This run uses the ASAP7 PDK with modified .lib files. The gates' delay, capacitance and power values were changed, so the results differ from those of the original ASAP7. The other PDK files (.lef, .gds, wire RC) are unchanged.

==> src/rtl/ring_noc_pkg.sv <==
// Packet format and width constants shared by the ring interconnect.
package NetworkPkg;

  localparam int NODE_ID_W = 8;   // bounds the ring at 256 stops
  localparam int HOPS_W    = 8;
  localparam int BRT_W     = 4;
  localparam int ADDR_W    = 64;

  typedef struct packed {
    logic [NODE_ID_W-1:0] dest;
    logic [NODE_ID_W-1:0] src;
    logic [HOPS_W-1:0]    hops;
    logic [BRT_W-1:0]     brt;
    logic [ADDR_W-1:0]    addr;
  } pkt_t;

endpackage

==> src/rtl/ring_inj_fifo.sv <==
// Per-node injection FIFO: circular buffer with a registered occupancy count.
// Full/empty are decoded from the registered count only, so a full FIFO is
// reported full even on a cycle in which it pops.
module ring_inj_fifo
  import NetworkPkg::*;
#(
  parameter int DEPTH = 4,
  localparam int PTR_W = $clog2(DEPTH),
  localparam int CNT_W = $clog2(DEPTH + 1)
) (
  input  logic clk,
  input  logic rst,
  input  logic push_i,
  input  pkt_t din_i,
  input  logic pop_i,
  output pkt_t head_o,
  output logic full_o,
  output logic empty_o
);

  pkt_t             mem_q [DEPTH];
  logic [PTR_W-1:0] wr_ptr_q;
  logic [PTR_W-1:0] rd_ptr_q;
  logic [CNT_W-1:0] count_q;
  logic [CNT_W-1:0] count_d;
  logic             do_push;
  logic             do_pop;

  assign full_o  = (count_q == CNT_W'(DEPTH));
  assign empty_o = (count_q == '0);
  assign do_push = push_i && !full_o;
  assign do_pop  = pop_i && !empty_o;
  assign head_o  = mem_q[rd_ptr_q];

  // Occupancy update; simultaneous push and pop leaves the count unchanged.
  always_comb begin
    count_d = count_q;
    case ({do_push, do_pop})
      2'b10:   count_d = count_q + CNT_W'(1);
      2'b01:   count_d = count_q - CNT_W'(1);
      default: count_d = count_q;
    endcase
  end

  // Pointers and count; reset discards all queued entries.
  always_ff @(posedge clk or posedge rst) begin
    if (rst) begin
      wr_ptr_q <= '0;
      rd_ptr_q <= '0;
      count_q  <= '0;
    end else begin
      if (do_push) wr_ptr_q <= wr_ptr_q + PTR_W'(1);
      if (do_pop)  rd_ptr_q <= rd_ptr_q + PTR_W'(1);
      count_q <= count_d;
    end
  end

  // Storage array; contents are don't-care while the count says empty.
  always_ff @(posedge clk) begin
    if (do_push) mem_q[wr_ptr_q] <= din_i;
  end

endmodule

==> src/rtl/ring_noc.sv <==
// Unidirectional ring interconnect: one injection FIFO and one link register
// per stop. Ring traffic always wins over injection; packets never stall once
// on the ring. Optional per-node delivery counters are built only when
// RING_STATS_EN is defined; otherwise delivered_cnt is tied to zero.
module ring_noc
  import NetworkPkg::*;
#(
  parameter int NUM_NODES = 4,
  parameter int INJ_DEPTH = 4,
  localparam int IF_W = $clog2(NUM_NODES * (INJ_DEPTH + 1) + 1)
) (
  input  logic                       clk,
  input  logic                       rst,
  input  pkt_t [NUM_NODES-1:0]       pkt_in,
  input  logic [NUM_NODES-1:0]       pkt_in_valid,
  output logic [NUM_NODES-1:0]       pkt_in_ready,
  output pkt_t [NUM_NODES-1:0]       pkt_out,
  output logic [NUM_NODES-1:0]       pkt_out_valid,
  output logic                       dest_err,
  output logic [IF_W-1:0]            in_flight,
  output logic [NUM_NODES-1:0][31:0] delivered_cnt
);

  pkt_t                 ring_pkt [NUM_NODES];
  logic [NUM_NODES-1:0] ring_vld;
  logic [NUM_NODES-1:0] acc_vec;
  logic [NUM_NODES-1:0] bad_vec;
  logic [NUM_NODES-1:0] ej_vec;
  logic [IF_W-1:0]      acc_cnt;
  logic [IF_W-1:0]      ej_cnt;
  logic [IF_W-1:0]      in_flight_q;
  logic [IF_W-1:0]      in_flight_d;
  logic                 dest_err_q;

  for (genvar gi = 0; gi < NUM_NODES; gi++) begin : g_node
    localparam int PREV = (gi + NUM_NODES - 1) % NUM_NODES;

    logic legal;
    logic accept;
    logic fifo_full;
    logic fifo_empty;
    logic eject;
    logic fwd;
    logic pop;
    pkt_t push_pkt;
    pkt_t head_pkt;
    pkt_t in_pkt;
    logic slot_vld_q;
    logic slot_vld_d;
    pkt_t slot_q;
    pkt_t slot_d;
    logic out_vld_q;
    pkt_t out_q;

    assign in_pkt = ring_pkt[PREV];
    assign legal  = ({24'd0, pkt_in[gi].dest} < 32'(NUM_NODES));
    assign accept = pkt_in_valid[gi] && !fifo_full;

    // Stamp the source id and clear the hop count on entry.
    always_comb begin
      push_pkt      = pkt_in[gi];
      push_pkt.src  = NODE_ID_W'(gi);
      push_pkt.hops = '0;
    end

    ring_inj_fifo #(.DEPTH(INJ_DEPTH)) u_fifo (
      .clk    (clk),
      .rst    (rst),
      .push_i (accept && legal),
      .din_i  (push_pkt),
      .pop_i  (pop),
      .head_o (head_pkt),
      .full_o (fifo_full),
      .empty_o(fifo_empty)
    );

    assign eject = ring_vld[PREV] && (in_pkt.dest == NODE_ID_W'(gi));
    assign fwd   = ring_vld[PREV] && !eject;
    assign pop   = !fwd && !fifo_empty;

    // Link arbitration: pass-through first, then the FIFO head, else empty.
    always_comb begin
      slot_vld_d = 1'b0;
      slot_d     = '0;
      if (fwd) begin
        slot_vld_d  = 1'b1;
        slot_d      = in_pkt;
        slot_d.hops = in_pkt.hops + HOPS_W'(1);
      end else if (pop) begin
        slot_vld_d  = 1'b1;
        slot_d      = head_pkt;
        slot_d.hops = HOPS_W'(1);
      end
    end

    // Link register and registered delivery port.
    always_ff @(posedge clk or posedge rst) begin
      if (rst) begin
        slot_vld_q <= 1'b0;
        slot_q     <= '0;
        out_vld_q  <= 1'b0;
        out_q      <= '0;
      end else begin
        slot_vld_q <= slot_vld_d;
        slot_q     <= slot_d;
        out_vld_q  <= eject;
        if (eject) out_q <= in_pkt;
      end
    end

    assign ring_pkt[gi]      = slot_q;
    assign ring_vld[gi]      = slot_vld_q;
    assign pkt_out[gi]       = out_q;
    assign pkt_out_valid[gi] = out_vld_q;
    assign pkt_in_ready[gi]  = !fifo_full;
    assign acc_vec[gi]       = accept && legal;
    assign bad_vec[gi]       = accept && !legal;
    assign ej_vec[gi]        = eject;

`ifdef RING_STATS_EN
    logic [31:0] dcnt_q;

    // Delivery counter advances with the ejection that raises the pulse.
    always_ff @(posedge clk or posedge rst) begin
      if (rst)        dcnt_q <= '0;
      else if (eject) dcnt_q <= dcnt_q + 32'd1;
    end

    assign delivered_cnt[gi] = dcnt_q;
`else
    assign delivered_cnt[gi] = '0;
`endif
  end

  // Ring-wide accept/eject tallies for the in-flight counter.
  always_comb begin
    acc_cnt = '0;
    ej_cnt  = '0;
    for (int k = 0; k < NUM_NODES; k++) begin
      acc_cnt = acc_cnt + IF_W'(acc_vec[k]);
      ej_cnt  = ej_cnt + IF_W'(ej_vec[k]);
    end
    in_flight_d = in_flight_q + acc_cnt - ej_cnt;
  end

  // In-flight counter and sticky bad-destination flag.
  always_ff @(posedge clk or posedge rst) begin
    if (rst) begin
      in_flight_q <= '0;
      dest_err_q  <= 1'b0;
    end else begin
      in_flight_q <= in_flight_d;
      dest_err_q  <= dest_err_q | (|bad_vec);
    end
  end

  assign in_flight = in_flight_q;
  assign dest_err  = dest_err_q;

endmodule

==> config.mk <==
export PLATFORM = asap7
export DESIGN_NAME = ring_noc
export DESIGN_NICKNAME = d
export VERILOG_FILES = /design/src/rtl/ring_noc_pkg.sv /design/src/rtl/ring_inj_fifo.sv /design/src/rtl/ring_noc.sv
export SDC_FILE = /design/constraint.sdc
export NUM_CORES = 2
export LEC_CHECK = 0
export BUFFER_PORTS_ARGS = -buffer_cell BUFx2_ASAP7_75t_R
export CORE_ASPECT_RATIO = 1.5
export CORE_UTILIZATION = 40
export CORNER = TC
export DETAILED_ROUTE_END_ITERATION = 12
export GPL_ROUTABILITY_DRIVEN = 0
export PLACE_DENSITY = 0.61
export SLEW_MARGIN = 5
export SYNTH_ARGS = -nofsm -noshare
export SYNTH_HDL_FRONTEND = slang
export SYNTH_HIERARCHICAL = 1
export SYNTH_MINIMUM_KEEP_SIZE = 0
export SYNTH_SLANG_ARGS = --single-unit
export TC_NLDM_LIB_FILES = /design/modified/asap7sc7p5t_AO_RVT_TT_nldm_211120.lib /design/modified/asap7sc7p5t_INVBUF_RVT_TT_nldm_220122.lib /design/modified/asap7sc7p5t_OA_RVT_TT_nldm_211120.lib /design/modified/asap7sc7p5t_SIMPLE_RVT_TT_nldm_211120.lib /design/modified/asap7sc7p5t_SEQ_RVT_TT_nldm_220123.lib
==> constraint.sdc <==
# times in ps, capacitances in fF
create_clock -name clk -period 3610 [get_ports clk]
set_input_delay 361 -clock clk [delete_from_list [all_inputs] [get_ports clk]]
set_output_delay 361 -clock clk [all_outputs]
set_load 0.5 [all_outputs]
==> asap7_excerpts/config.mk <==
# Some lines of asap7/config.mk
# The design's config.mk overrides what is set with ?=.
export DONT_USE_CELLS          = *x1p*_ASAP7* *xp*_ASAP7*
export DONT_USE_CELLS          += SDF* ICG*
export PLACE_DENSITY ?= 0.60
export MIN_ROUTING_LAYER       ?= M2
export MIN_CLK_ROUTING_LAYER   ?= M4
export MAX_ROUTING_LAYER       ?= M7
==> asap7_excerpts/tech.lef <==
# Some lines of asap7/lef/asap7_tech_1x_201209.lef
LAYER M2
  TYPE ROUTING ;
  DIRECTION HORIZONTAL ;
  WIDTH 0.018 ;
  PITCH 0.045 0.036 ;
END M2
LAYER M3
  TYPE ROUTING ;
  DIRECTION VERTICAL ;
  PITCH 0.036 ;
  WIDTH 0.018 ;
END M3
LAYER M4
  TYPE ROUTING ;
  DIRECTION HORIZONTAL ;
  PITCH 0.048 ;
  WIDTH 0.024 ;
END M4
LAYER M5
  TYPE ROUTING ;
  DIRECTION VERTICAL ;
  PITCH 0.048 ;
  WIDTH 0.024 ;
END M5
LAYER M6
  TYPE ROUTING ;
  DIRECTION HORIZONTAL ;
  PITCH 0.064 ;
  WIDTH 0.032 ;
END M6
LAYER M7
  TYPE ROUTING ;
  DIRECTION VERTICAL ;
  PITCH 0.064 ;
  WIDTH 0.032 ;
  TYPE ROUTING ;
  DIRECTION VERTICAL ;
END M7
# Some lines of asap7/lef/asap7sc7p5t_28_R_1x_220121a.lef
SITE asap7sc7p5t
  CLASS CORE ;
  SIZE 0.054 BY 0.270 ;
END asap7sc7p5t
==> asap7_excerpts/setRC.tcl <==
# Some lines of asap7/setRC.tcl
# kohm/um and fF/um, for estimates until the routed wires are extracted.
set_layer_rc -layer M2 -resistance 4.62311E-02 -capacitance 1.84542E-01
set_layer_rc -layer M3 -resistance 3.63251E-02 -capacitance 1.53955E-01
set_layer_rc -layer M4 -resistance 2.03083E-02 -capacitance 1.89434E-01
set_layer_rc -layer M5 -resistance 1.93005E-02 -capacitance 1.71593E-01
set_layer_rc -layer M6 -resistance 1.18619E-02 -capacitance 1.76146E-01
set_layer_rc -layer M7 -resistance 1.25311E-02 -capacitance 1.47030E-01
set_wire_rc -signal -resistance 3.23151E-02 -capacitance 1.73323E-01
set_wire_rc -clock -resistance 5.13971E-02 -capacitance 1.44549E-01
==> asap7_excerpts/modified/cells.lib <==
/* modified .lib (not the original values) */
/* Excerpt of the modified library that the flow read. Cells: for some kinds of gate, the type with
   the most total area after synthesis. Some cells of the worst setup path after synthesis are
   included. Delay tables are given for some arcs of that path, cut to the rows and columns near its
   slews and loads. Of an arc's conditions, only those that set its delay on the path are kept.
   Further tables are examples, with their first few index points only. All files have the units and
   conditions of the first. Other cells, attributes and tables are omitted. */
/* /design/modified/asap7sc7p5t_AO_RVT_TT_nldm_211120.lib (modified) */
library (asap7sc7p5t_AO_RVT_TT_nldm_211120) {
  delay_model : table_lookup;
  capacitive_load_unit (1,ff);
  leakage_power_unit : "1pW";
  time_unit : "1ps";
  voltage_unit : "1V";
  nom_voltage : 0.7;
  lu_table_template (delay_template_7x7_x1) {
    variable_1 : input_net_transition;
    variable_2 : total_output_net_capacitance;
  }
  power_lut_template (power_template_7x7_x1) {
    variable_1 : input_transition_time;
    variable_2 : total_output_net_capacitance;
  }
  cell (AO21x1_ASAP7_75t_R) {
    area : 0.08748;
    leakage_power () {
      value : 123.76;
    }
    pin (Y) {
      direction : output;
      function : "(A1 * A2) + (B)";
      timing () {
        related_pin : "A1";
        timing_sense : positive_unate;
        timing_type : combinational;
        cell_rise (delay_template_7x7_x1) {
          index_1 ("5, 10");
          index_2 ("0.72, 1.44");
          values ( \
            "17.1651, 20.5341", \
            "18.3056, 21.6731" \
          );
        }
      }
      internal_power () {
        related_pin : "B";
        when : "(!A1 * !A2)";
        rise_power (power_template_7x7_x1) {
          index_1 ("5, 10");
          index_2 ("0.72, 1.44, 2.88");
          values ( \
            "0.0919755, 0.0956647, 0.098685", \
            "0.0881899, 0.0916707, 0.094802" \
          );
        }
      }
    }
    pin (A1) {
      direction : input;
      capacitance : 0.517103;
    }
    pin (A2) {
      direction : input;
      capacitance : 0.530119;
    }
    pin (B) {
      direction : input;
      capacitance : 0.530785;
    }
  }
}
/* /design/modified/asap7sc7p5t_INVBUF_RVT_TT_nldm_220122.lib (modified) */
library (asap7sc7p5t_INVBUF_RVT_TT_nldm_211120) {
  lu_table_template (delay_template_7x7_x1) {
    variable_1 : input_net_transition;
    variable_2 : total_output_net_capacitance;
  }
  cell (BUFx2_ASAP7_75t_R) {
    area : 0.0729;
    leakage_power () {
      value : 189.632;
    }
    pin (Y) {
      direction : output;
      function : "A";
      timing () {
        related_pin : "A";
        timing_sense : positive_unate;
        timing_type : combinational;
        cell_rise (delay_template_7x7_x1) {
          index_1 ("5, 10, 20");
          index_2 ("1.44, 2.88, 5.76");
          values ( \
            "28.7937, 34.4311, 44.5897", \
            "31.8162, 37.3351, 47.6799", \
            "37.3089, 42.8652, 52.979" \
          );
        }
      }
    }
    pin (A) {
      direction : input;
      capacitance : 0.571679;
    }
  }
  cell (INVx1_ASAP7_75t_R) {
    area : 0.04374;
    leakage_power () {
      value : 54.7399;
    }
    pin (Y) {
      direction : output;
      function : "!A";
      timing () {
        related_pin : "A";
        timing_sense : negative_unate;
        timing_type : combinational;
        cell_rise (delay_template_7x7_x1) {
          index_1 ("20, 40");
          index_2 ("0.72, 1.44");
          values ( \
            "18.781, 24.7351", \
            "25.4176, 33.5317" \
          );
        }
      }
    }
    pin (A) {
      direction : input;
      capacitance : 0.830704;
    }
  }
}
/* /design/modified/asap7sc7p5t_OA_RVT_TT_nldm_211120.lib (modified) */
library (asap7sc7p5t_OA_RVT_TT_nldm_211120) {
  lu_table_template (delay_template_7x7_x1) {
    variable_1 : input_net_transition;
    variable_2 : total_output_net_capacitance;
  }
  cell (OA211x2_ASAP7_75t_R) {
    area : 0.11664;
    leakage_power () {
      value : 207.564;
    }
    pin (Y) {
      direction : output;
      function : "(A1 * B * C) + (A2 * B * C)";
      timing () {
        related_pin : "A1";
        timing_sense : positive_unate;
        timing_type : combinational;
        cell_rise (delay_template_7x7_x1) {
          index_1 ("5, 10");
          index_2 ("1.44, 2.88");
          values ( \
            "38.8133, 44.9903", \
            "40.8922, 47.0768" \
          );
        }
      }
    }
    pin (A1) {
      direction : input;
      capacitance : 0.683329;
    }
    pin (A2) {
      direction : input;
      capacitance : 0.723671;
    }
    pin (B) {
      direction : input;
      capacitance : 0.551337;
    }
    pin (C) {
      direction : input;
      capacitance : 0.566236;
    }
  }
}
/* /design/modified/asap7sc7p5t_SIMPLE_RVT_TT_nldm_211120.lib (modified) */
library (asap7sc7p5t_SIMPLE_RVT_TT_nldm_211120) {
  lu_table_template (delay_template_7x7_x1) {
    variable_1 : input_net_transition;
    variable_2 : total_output_net_capacitance;
  }
  power_lut_template (power_template_7x7_x1) {
    variable_1 : input_transition_time;
    variable_2 : total_output_net_capacitance;
  }
  cell (AND2x2_ASAP7_75t_R) {
    area : 0.08748;
    leakage_power () {
      value : 226.177;
    }
    pin (Y) {
      direction : output;
      function : "(A * B)";
    }
    pin (A) {
      direction : input;
      capacitance : 0.550992;
    }
    pin (B) {
      direction : input;
      capacitance : 0.600007;
    }
  }
  cell (AND3x1_ASAP7_75t_R) {
    area : 0.08748;
    pin (Y) {
      direction : output;
      function : "(A * B * C)";
      timing () {
        related_pin : "C";
        timing_sense : positive_unate;
        timing_type : combinational;
        cell_rise (delay_template_7x7_x1) {
          index_1 ("20, 40");
          index_2 ("5.76, 11.52");
          values ( \
            "58.1064, 85.7707", \
            "61.9147, 89.6101" \
          );
        }
      }
    }
    pin (A) {
      direction : input;
      capacitance : 0.672321;
    }
    pin (B) {
      direction : input;
      capacitance : 0.630437;
    }
    pin (C) {
      direction : input;
      capacitance : 0.629611;
    }
  }
  cell (FAx1_ASAP7_75t_R) {
    area : 0.20412;
    leakage_power () {
      value : 275.846;
    }
    pin (CON) {
      direction : output;
      function : "(!A * !B) + (!A * !CI) + (!B * !CI)";
      timing () {
        related_pin : "B";
        timing_sense : negative_unate;
        timing_type : combinational;
        when : "(!A * CI)";
        cell_rise (delay_template_7x7_x1) {
          index_1 ("40, 80");
          index_2 ("2.88, 5.76");
          values ( \
            "62.4869, 91.4714", \
            "79.5771, 108.793" \
          );
        }
      }
    }
    pin (SN) {
      direction : output;
      function : "(A * B * !CI) + (A * !B * CI) + (!A * B * CI) + (!A * !B * !CI)";
    }
    pin (A) {
      direction : input;
      capacitance : 2.02793;
    }
    pin (B) {
      direction : input;
      capacitance : 2.21635;
    }
    pin (CI) {
      direction : input;
      capacitance : 1.65885;
    }
  }
  cell (NAND2x1_ASAP7_75t_R) {
    area : 0.08748;
    leakage_power () {
      value : 71.1637;
    }
    pin (Y) {
      direction : output;
      function : "(!A) + (!B)";
      timing () {
        related_pin : "A";
        timing_sense : negative_unate;
        timing_type : combinational;
        cell_rise (delay_template_7x7_x1) {
          index_1 ("5, 10, 20");
          index_2 ("0.72, 1.44, 2.88");
          values ( \
            "15.0468, 19.3449, 27.7281", \
            "17.5341, 21.9733, 30.3285", \
            "22.8385, 27.194, 35.6527" \
          );
        }
      }
    }
    pin (A) {
      direction : input;
      capacitance : 0.92087;
    }
    pin (B) {
      direction : input;
      capacitance : 0.921008;
    }
  }
  cell (NOR2x1_ASAP7_75t_R) {
    area : 0.08748;
    leakage_power () {
      value : 114.067;
    }
    pin (Y) {
      direction : output;
      function : "(!A * !B)";
      timing () {
        related_pin : "A";
        timing_sense : negative_unate;
        timing_type : combinational;
        cell_rise (delay_template_7x7_x1) {
          index_1 ("80, 160");
          index_2 ("1.44, 2.88");
          values ( \
            "38.4692, 51.0126", \
            "48.0023, 64.708" \
          );
        }
      }
      internal_power () {
        related_pin : "B";
        rise_power (power_template_7x7_x1) {
          index_1 ("5, 10, 20");
          index_2 ("0.72, 1.44");
          values ( \
            "0.202992, 0.20697", \
            "0.196556, 0.202678", \
            "0.192138, 0.1954" \
          );
        }
      }
    }
    pin (A) {
      direction : input;
      capacitance : 1.12152;
    }
    pin (B) {
      direction : input;
      capacitance : 1.13924;
    }
  }
  cell (OR3x1_ASAP7_75t_R) {
    area : 0.08748;
    leakage_power () {
      value : 110.641;
    }
    pin (Y) {
      direction : output;
      function : "(A) + (B) + (C)";
      timing () {
        related_pin : "C";
        timing_sense : positive_unate;
        timing_type : combinational;
        cell_fall (delay_template_7x7_x1) {
          index_1 ("10, 20, 40, 80");
          index_2 ("0.72, 1.44, 2.88");
          values ( \
            "47.3906, 53.2534, 62.9522", \
            "50.7949, 56.6495, 66.3082", \
            "56.8062, 62.7185, 72.444", \
            "65.4135, 71.577, 81.6403" \
          );
        }
      }
    }
    pin (A) {
      direction : input;
      capacitance : 0.792622;
    }
    pin (B) {
      direction : input;
      capacitance : 0.741103;
    }
    pin (C) {
      direction : input;
      capacitance : 0.741486;
    }
  }
  cell (OR4x1_ASAP7_75t_R) {
    area : 0.10206;
    pin (Y) {
      direction : output;
      function : "(A) + (B) + (C) + (D)";
      timing () {
        related_pin : "D";
        timing_sense : positive_unate;
        timing_type : combinational;
        cell_fall (delay_template_7x7_x1) {
          index_1 ("5, 10");
          index_2 ("0.72, 1.44");
          values ( \
            "59.7786, 66.414", \
            "61.4259, 68.0408" \
          );
        }
      }
    }
    pin (A) {
      direction : input;
      capacitance : 0.798875;
    }
    pin (B) {
      direction : input;
      capacitance : 0.739486;
    }
    pin (C) {
      direction : input;
      capacitance : 0.734021;
    }
    pin (D) {
      direction : input;
      capacitance : 0.760091;
    }
  }
  cell (TIEHIx1_ASAP7_75t_R) {
    area : 0.04374;
    leakage_power () {
      value : 1.15742;
    }
    pin (H) {
      direction : output;
      function : "1";
    }
  }
  cell (XNOR2x2_ASAP7_75t_R) {
    area : 0.16038;
    leakage_power () {
      value : 193.96;
    }
    pin (Y) {
      direction : output;
      function : "(A * B) + (!A * !B)";
      timing () {
        related_pin : "B";
        timing_sense : negative_unate;
        timing_type : combinational;
        when : "!A";
        cell_rise (delay_template_7x7_x1) {
          index_1 ("5, 10, 20");
          index_2 ("1.44, 2.88");
          values ( \
            "44.8394, 50.0904", \
            "47.2825, 52.4983", \
            "52.0283, 57.2836" \
          );
        }
      }
    }
    pin (A) {
      direction : input;
      capacitance : 0.992108;
    }
    pin (B) {
      direction : input;
      capacitance : 0.959155;
    }
  }
}
/* /design/modified/asap7sc7p5t_SEQ_RVT_TT_nldm_220123.lib (modified) */
library (asap7sc7p5t_SEQ_RVT_TT_nldm_220123) {
  lu_table_template (delay_template_7x7) {
    variable_1 : input_net_transition;
    variable_2 : total_output_net_capacitance;
  }
  power_lut_template (passive_power_template_7x1) {
    variable_1 : input_transition_time;
  }
  cell (DFFHQNx1_ASAP7_75t_R) {
    area : 0.2916;
    leakage_power () {
      value : 326.227;
    }
    pin (QN) {
      direction : output;
      function : "IQN";
      timing () {
        related_pin : "CLK";
        timing_sense : non_unate;
        timing_type : rising_edge;
        cell_rise (delay_template_7x7) {
          index_1 ("5, 10");
          index_2 ("0.72, 1.44");
          values ( \
            "90.4892, 99.8939", \
            "93.8198, 103.235" \
          );
        }
      }
    }
    pin (CLK) {
      direction : input;
      capacitance : 0.526957;
      internal_power () {
        when : "(!D * !QN)";
        fall_power (passive_power_template_7x1) {
          index_1 ("5, 10");
          values ( \
            "0.717296, 0.713006" \
          );
        }
      }
    }
    pin (D) {
      direction : input;
      capacitance : 0.620292;
    }
    ff (IQN,IQNN) {
      clocked_on : "CLK";
      next_state : "!D";
    }
  }
}
# results with the modified .lib
### Use of the excerpt's cells after synthesis

Cells by type
* DFFHQNx1: number 1472, area 429.235 um^2
* AO21x1: number 2230, area 195.080 um^2
* NOR2x1: number 1506, area 131.745 um^2
* INVx1: number 1497, area 65.479 um^2
* NAND2x1: number 724, area 63.336 um^2
* OA211x2: number 389, area 45.373 um^2
* BUFx2: number 573, area 41.772 um^2
* OR3x1: number 344, area 30.093 um^2
* AND2x2: number 45, area 3.937 um^2
* XNOR2x2: number 23, area 3.689 um^2
* AND3x1: number 29, area 2.537 um^2
* OR4x1: number 13, area 1.327 um^2
* FAx1: number 6, area 1.225 um^2
* TIEHIx1: number 5, area 0.219 um^2
* other types (24): number 2260, area 471.051 um^2
* all cells: number 11116, area 1486.096 um^2

### Cell delays on the worst setup path before layout

Ideal clock, no wire load.

* kind: input -> register
* input arrival: 361.0 ps

Arc by arc
* OR4x1: pins D -> Y, transitions fall -> fall, slew at the input 0.0 ps, fanout 1, load 0.74 fF, arc delay 58.3 ps, arrival at the output 419.3 ps
* OR3x1: pins C -> Y, transitions fall -> fall, slew at the input 23.1 ps, fanout 2, load 1.32 fF, arc delay 56.6 ps, arrival at the output 475.9 ps
* INVx1: pins A -> Y, transitions fall -> rise, slew at the input 26.2 ps, fanout 1, load 0.63 fF, arc delay 20.0 ps, arrival at the output 496.0 ps
* AND3x1: pins C -> Y, transitions rise -> rise, slew at the input 21.8 ps, fanout 7, load 6.48 fF, arc delay 61.9 ps, arrival at the output 557.9 ps
* FAx1: pins B -> CON, transitions rise -> fall, slew at the input 74.5 ps, fanout 1, load 0.83 fF, arc delay 43.4 ps, arrival at the output 601.3 ps
* FAx1: pins CON -> SN, transitions fall -> rise, slew at the input 52.8 ps, fanout 1, load 0.83 fF, arc delay 31.9 ps, arrival at the output 633.2 ps
* INVx1: pins A -> Y, transitions rise -> fall, slew at the input 62.9 ps, fanout 1, load 1.66 fF, arc delay 36.4 ps, arrival at the output 669.5 ps
* FAx1: pins CI -> CON, transitions fall -> rise, slew at the input 40.8 ps, fanout 1, load 0.83 fF, arc delay 39.2 ps, arrival at the output 708.7 ps
* INVx1: pins A -> Y, transitions rise -> fall, slew at the input 61.9 ps, fanout 1, load 2.22 fF, arc delay 41.3 ps, arrival at the output 750.0 ps
* FAx1: pins B -> CON, transitions fall -> rise, slew at the input 46.5 ps, fanout 4, load 4.82 fF, arc delay 84.8 ps, arrival at the output 834.8 ps
* FAx1: pins CON -> SN, transitions rise -> fall, slew at the input 132.3 ps, fanout 3, load 2.80 fF, arc delay 63.0 ps, arrival at the output 897.8 ps
* NOR2x1: pins A -> Y, transitions fall -> rise, slew at the input 82.5 ps, fanout 2, load 1.57 fF, arc delay 40.0 ps, arrival at the output 937.7 ps
* INVx1: pins A -> Y, transitions rise -> fall, slew at the input 47.5 ps, fanout 1, load 1.66 fF, arc delay 32.4 ps, arrival at the output 970.2 ps
* FAx1: pins CI -> CON, transitions fall -> rise, slew at the input 35.9 ps, fanout 1, load 0.96 fF, arc delay 38.6 ps, arrival at the output 1008.8 ps
* XNOR2x2: pins B -> Y, transitions rise -> fall, slew at the input 67.1 ps, fanout 1, load 0.85 fF, arc delay 70.7 ps, arrival at the output 1079.6 ps
* XNOR2x2: pins B -> Y, transitions fall -> rise, slew at the input 18.3 ps, fanout 1, load 0.62 fF, arc delay 48.2 ps, arrival at the output 1127.8 ps

* arrival time: 1127.8 ps
* data required time: 3564.7 ps
* slack: 2436.9 ps

# results with the modified .lib
==> impl_metrics.py <==
metrics = {
    "setup_path": {
        "cp_max_fo": 54,
        "startpoint": "g_node[0].slot_vld_q",
        "crit_slowest_cell": "DFFASRHQNx1",
        "timing.critical_path.mode_cell": "FAx1",
        "crit_type": "reg2reg",
        "r2r_cells": 14,
        "r2r-end": "in_flight[3]",
        "r2r_start": "g_node[0].slot_vld_q",
        "cp-start-kind": "flip-flop",
        "reg2reg_setup_slack_ps": 2281,
        "critPathBufInv": 6,
        "cp.arrival_ps": 1499,
        "slowest_delay_ps": 201,
        "path_delay_family": "adder cells",
        "crit_required_ps": 3781,
        "worstPathCellList": "INVx2, NAND2x2, INVx11, BUFx24, BUFx24, FAx1, FAx1, INVx1, FAx1, NOR2x1, INVx1, FAx1, XNOR2x2, XNOR2x2",
        "worst_setup_path_end_kind": "flip-flop",
    },
    "cts": {
        "cts-buffers-inserted": 106,
        "post_cts_resized": 0,
        "cts_buffer_depth": 3,
        "cts_hold_buf": 0,
        "clkSinkCount": 2122,
        "clockRootBuffer": "BUFx16f",
        "clkLatencyLatePin_ps": 207,
        "cts.clk_slew.worst_paths_ps": 30,
        "cts_setup_buffers": 0,
        "htreeDepth": 3,
        "cts_tree": "done",
    },
    "routing": {
        "vias": 93500,
        "drt_wl_total_microns": 38600,
        "drtAntennaViolNets": 0,
        "wl_m4_microns": 4450,
        "drt_iter0_drc": 2017,
        "dr.pass1.iters": 4,
        "remaining_drc_errors": 0,
        "wl_m2_microns": 14600,
        "routed_via_density": 7.59,
        "top_layer": "M6",
        "routedWlPerCell_microns": 3.13,
        "m3WireLength_microns": 18100,
    },
    "layout": {
        "mostFrequentLayoutCells": "AO21x1 (2037), INVx1 (1430), NOR2x1 (1378)",
        "final_util_pct": 43.1,
        "finalNetCount": 11900,
        "n_antenna_cell": 0,
        "fillers": 16900,
        "area.growth.synth_to_final_pct": 7.30,
        "stdcell_area_sq_mm": 0.00151,
        "drive_gt1_share_pct": 16.1,
        "final_common_cell": "AO21x1",
    },
    "hold_path": {
        "min_path_cells": 1,
        "whs_endpoint": "g_node[2].slot_q[67]",
        "hold_class": "reg2reg",
        "hp-start": "g_node[1].slot_q[67]",
    },
    "outcome": {
        "outcome": "complete, no violations",
    },
    "synth": {
        "netlist_area_sq_mm": 0.00141,
        "yosys_warnings": 36,
        "syn_inst": 10500,
        "syn_area_per_cell_sq_um": 0.134,
    },
    "die": {
        "num_io_pins": 884,
        "die_h_microns": 74.7,
        "initial_core_util_pct": 40.2,
        "rows": 268,
        "dieWidth_microns": 50.4,
        "core_area_sq_mm": 0.00350,
        "design.die.area_sq_mm": 0.00377,
    },
    "placed_design": {
        "io_buffers": 691,
        "dp.final_hpwl_microns": 27800,
        "dpl_cell_area_sq_mm": 0.00145,
    },
    "pwr": {
        "finalPower_mw": 1.77,
        "ir_worst_vdd_uv": 893,
        "p_per_area_mw_per_mm2": 1170,
        "p_leak_nw": 1730,
    },
    "timing": {
        "hold_viol_final": 0,
        "slew_violations": 0,
        "fmax_mhz": 753,
        "slew_headroom_pct": 14.5,
        "setup_tns_ps": 0,
        "fin_crit_sh_pct": 36.8,
        "clock-skew-final_ps": 23.6,
        "rsz0062_at_grt": "no",
        "period_needed_ps": 1329,
        "worst_pin_slew_ps": 274,
        "setup_violations": 0,
    },
    "grt": {
        "grt_overflow": 0,
        "grt_pass1_wl_microns": 54000,
        "grt_max_degree": 101,
        "first_global_vias": 82300,
        "grt.total_usage_pct": 11.8,
    },
    "flow_run": {
        "maxCapViolCount": 0,
    },
}
==> registers in the layout, summed over array words and instances (netlist names) <==
signal                  count
pkt_out                   368
g_node.u_fifo/wr_ptr_q      8
g_node.u_fifo/rd_ptr_q      8
g_node.in_pkt              92
in_flight                   5
g_node.out_vld_q            4
g_node.slot_vld_q           4
g_node.u_fifo/count_q      12
g_node.u_fifo/mem_q      1344
g_node.slot_q             276
dest_err                    1
==> power by group <==
group	switching, mW	total [mW]	internal (mW)
registers	0.0475	0.925	0.877
clock network	0.269	0.647	0.378
logic	0.112	0.202	0.0894
==> metrics by stage <==
step                setup slack (ps)  hold WS [ps]  instances
finish                          2281          99.1      12300
global route                    2240           102      12300
CTS                             2310          90.3      12300
detailed placement              2131           111      12100
global placement                2151           111      12100
floorplan                       1427           108      11500
==> area by class of cell <==
type                       instances  area (sq um)  share of cell area (%)
sequential                      2122           687                    45.5
multi-input combinational       5999           565                    37.4
timing repair buffer             860          71.0                    4.70
inverter                        1439          63.7                    4.22
clock buffer                     158          55.5                    3.67
tie                             1034          45.2                    2.99
tap                              671          19.6                    1.30
clock inverter                    40          3.35                   0.222
==> how the worst max path moves through the flow <==
stage	slack [ps]	end	cells past startpoint
floorplan	1427	dest_err	1
global placement	2151	g_node[2].u_fifo/mem_q[0][48]	13
detailed placement	2131	g_node[2].u_fifo/mem_q[0][43]	13
CTS	2310	in_flight[3]	12
global route	2240	g_node[2].u_fifo/mem_q[0][42]	12
finish	2281	in_flight[3]	14
==> routing by layer <==
layer  up-vias  GRT usage (%)
M7           -              0
M3        5658           23.5
M4         673           4.15
M5           8           2.79
M2       52700           27.6
M1       34500              -
M6           0              0
No activity file was read; power rests on OpenSTA's default activity.
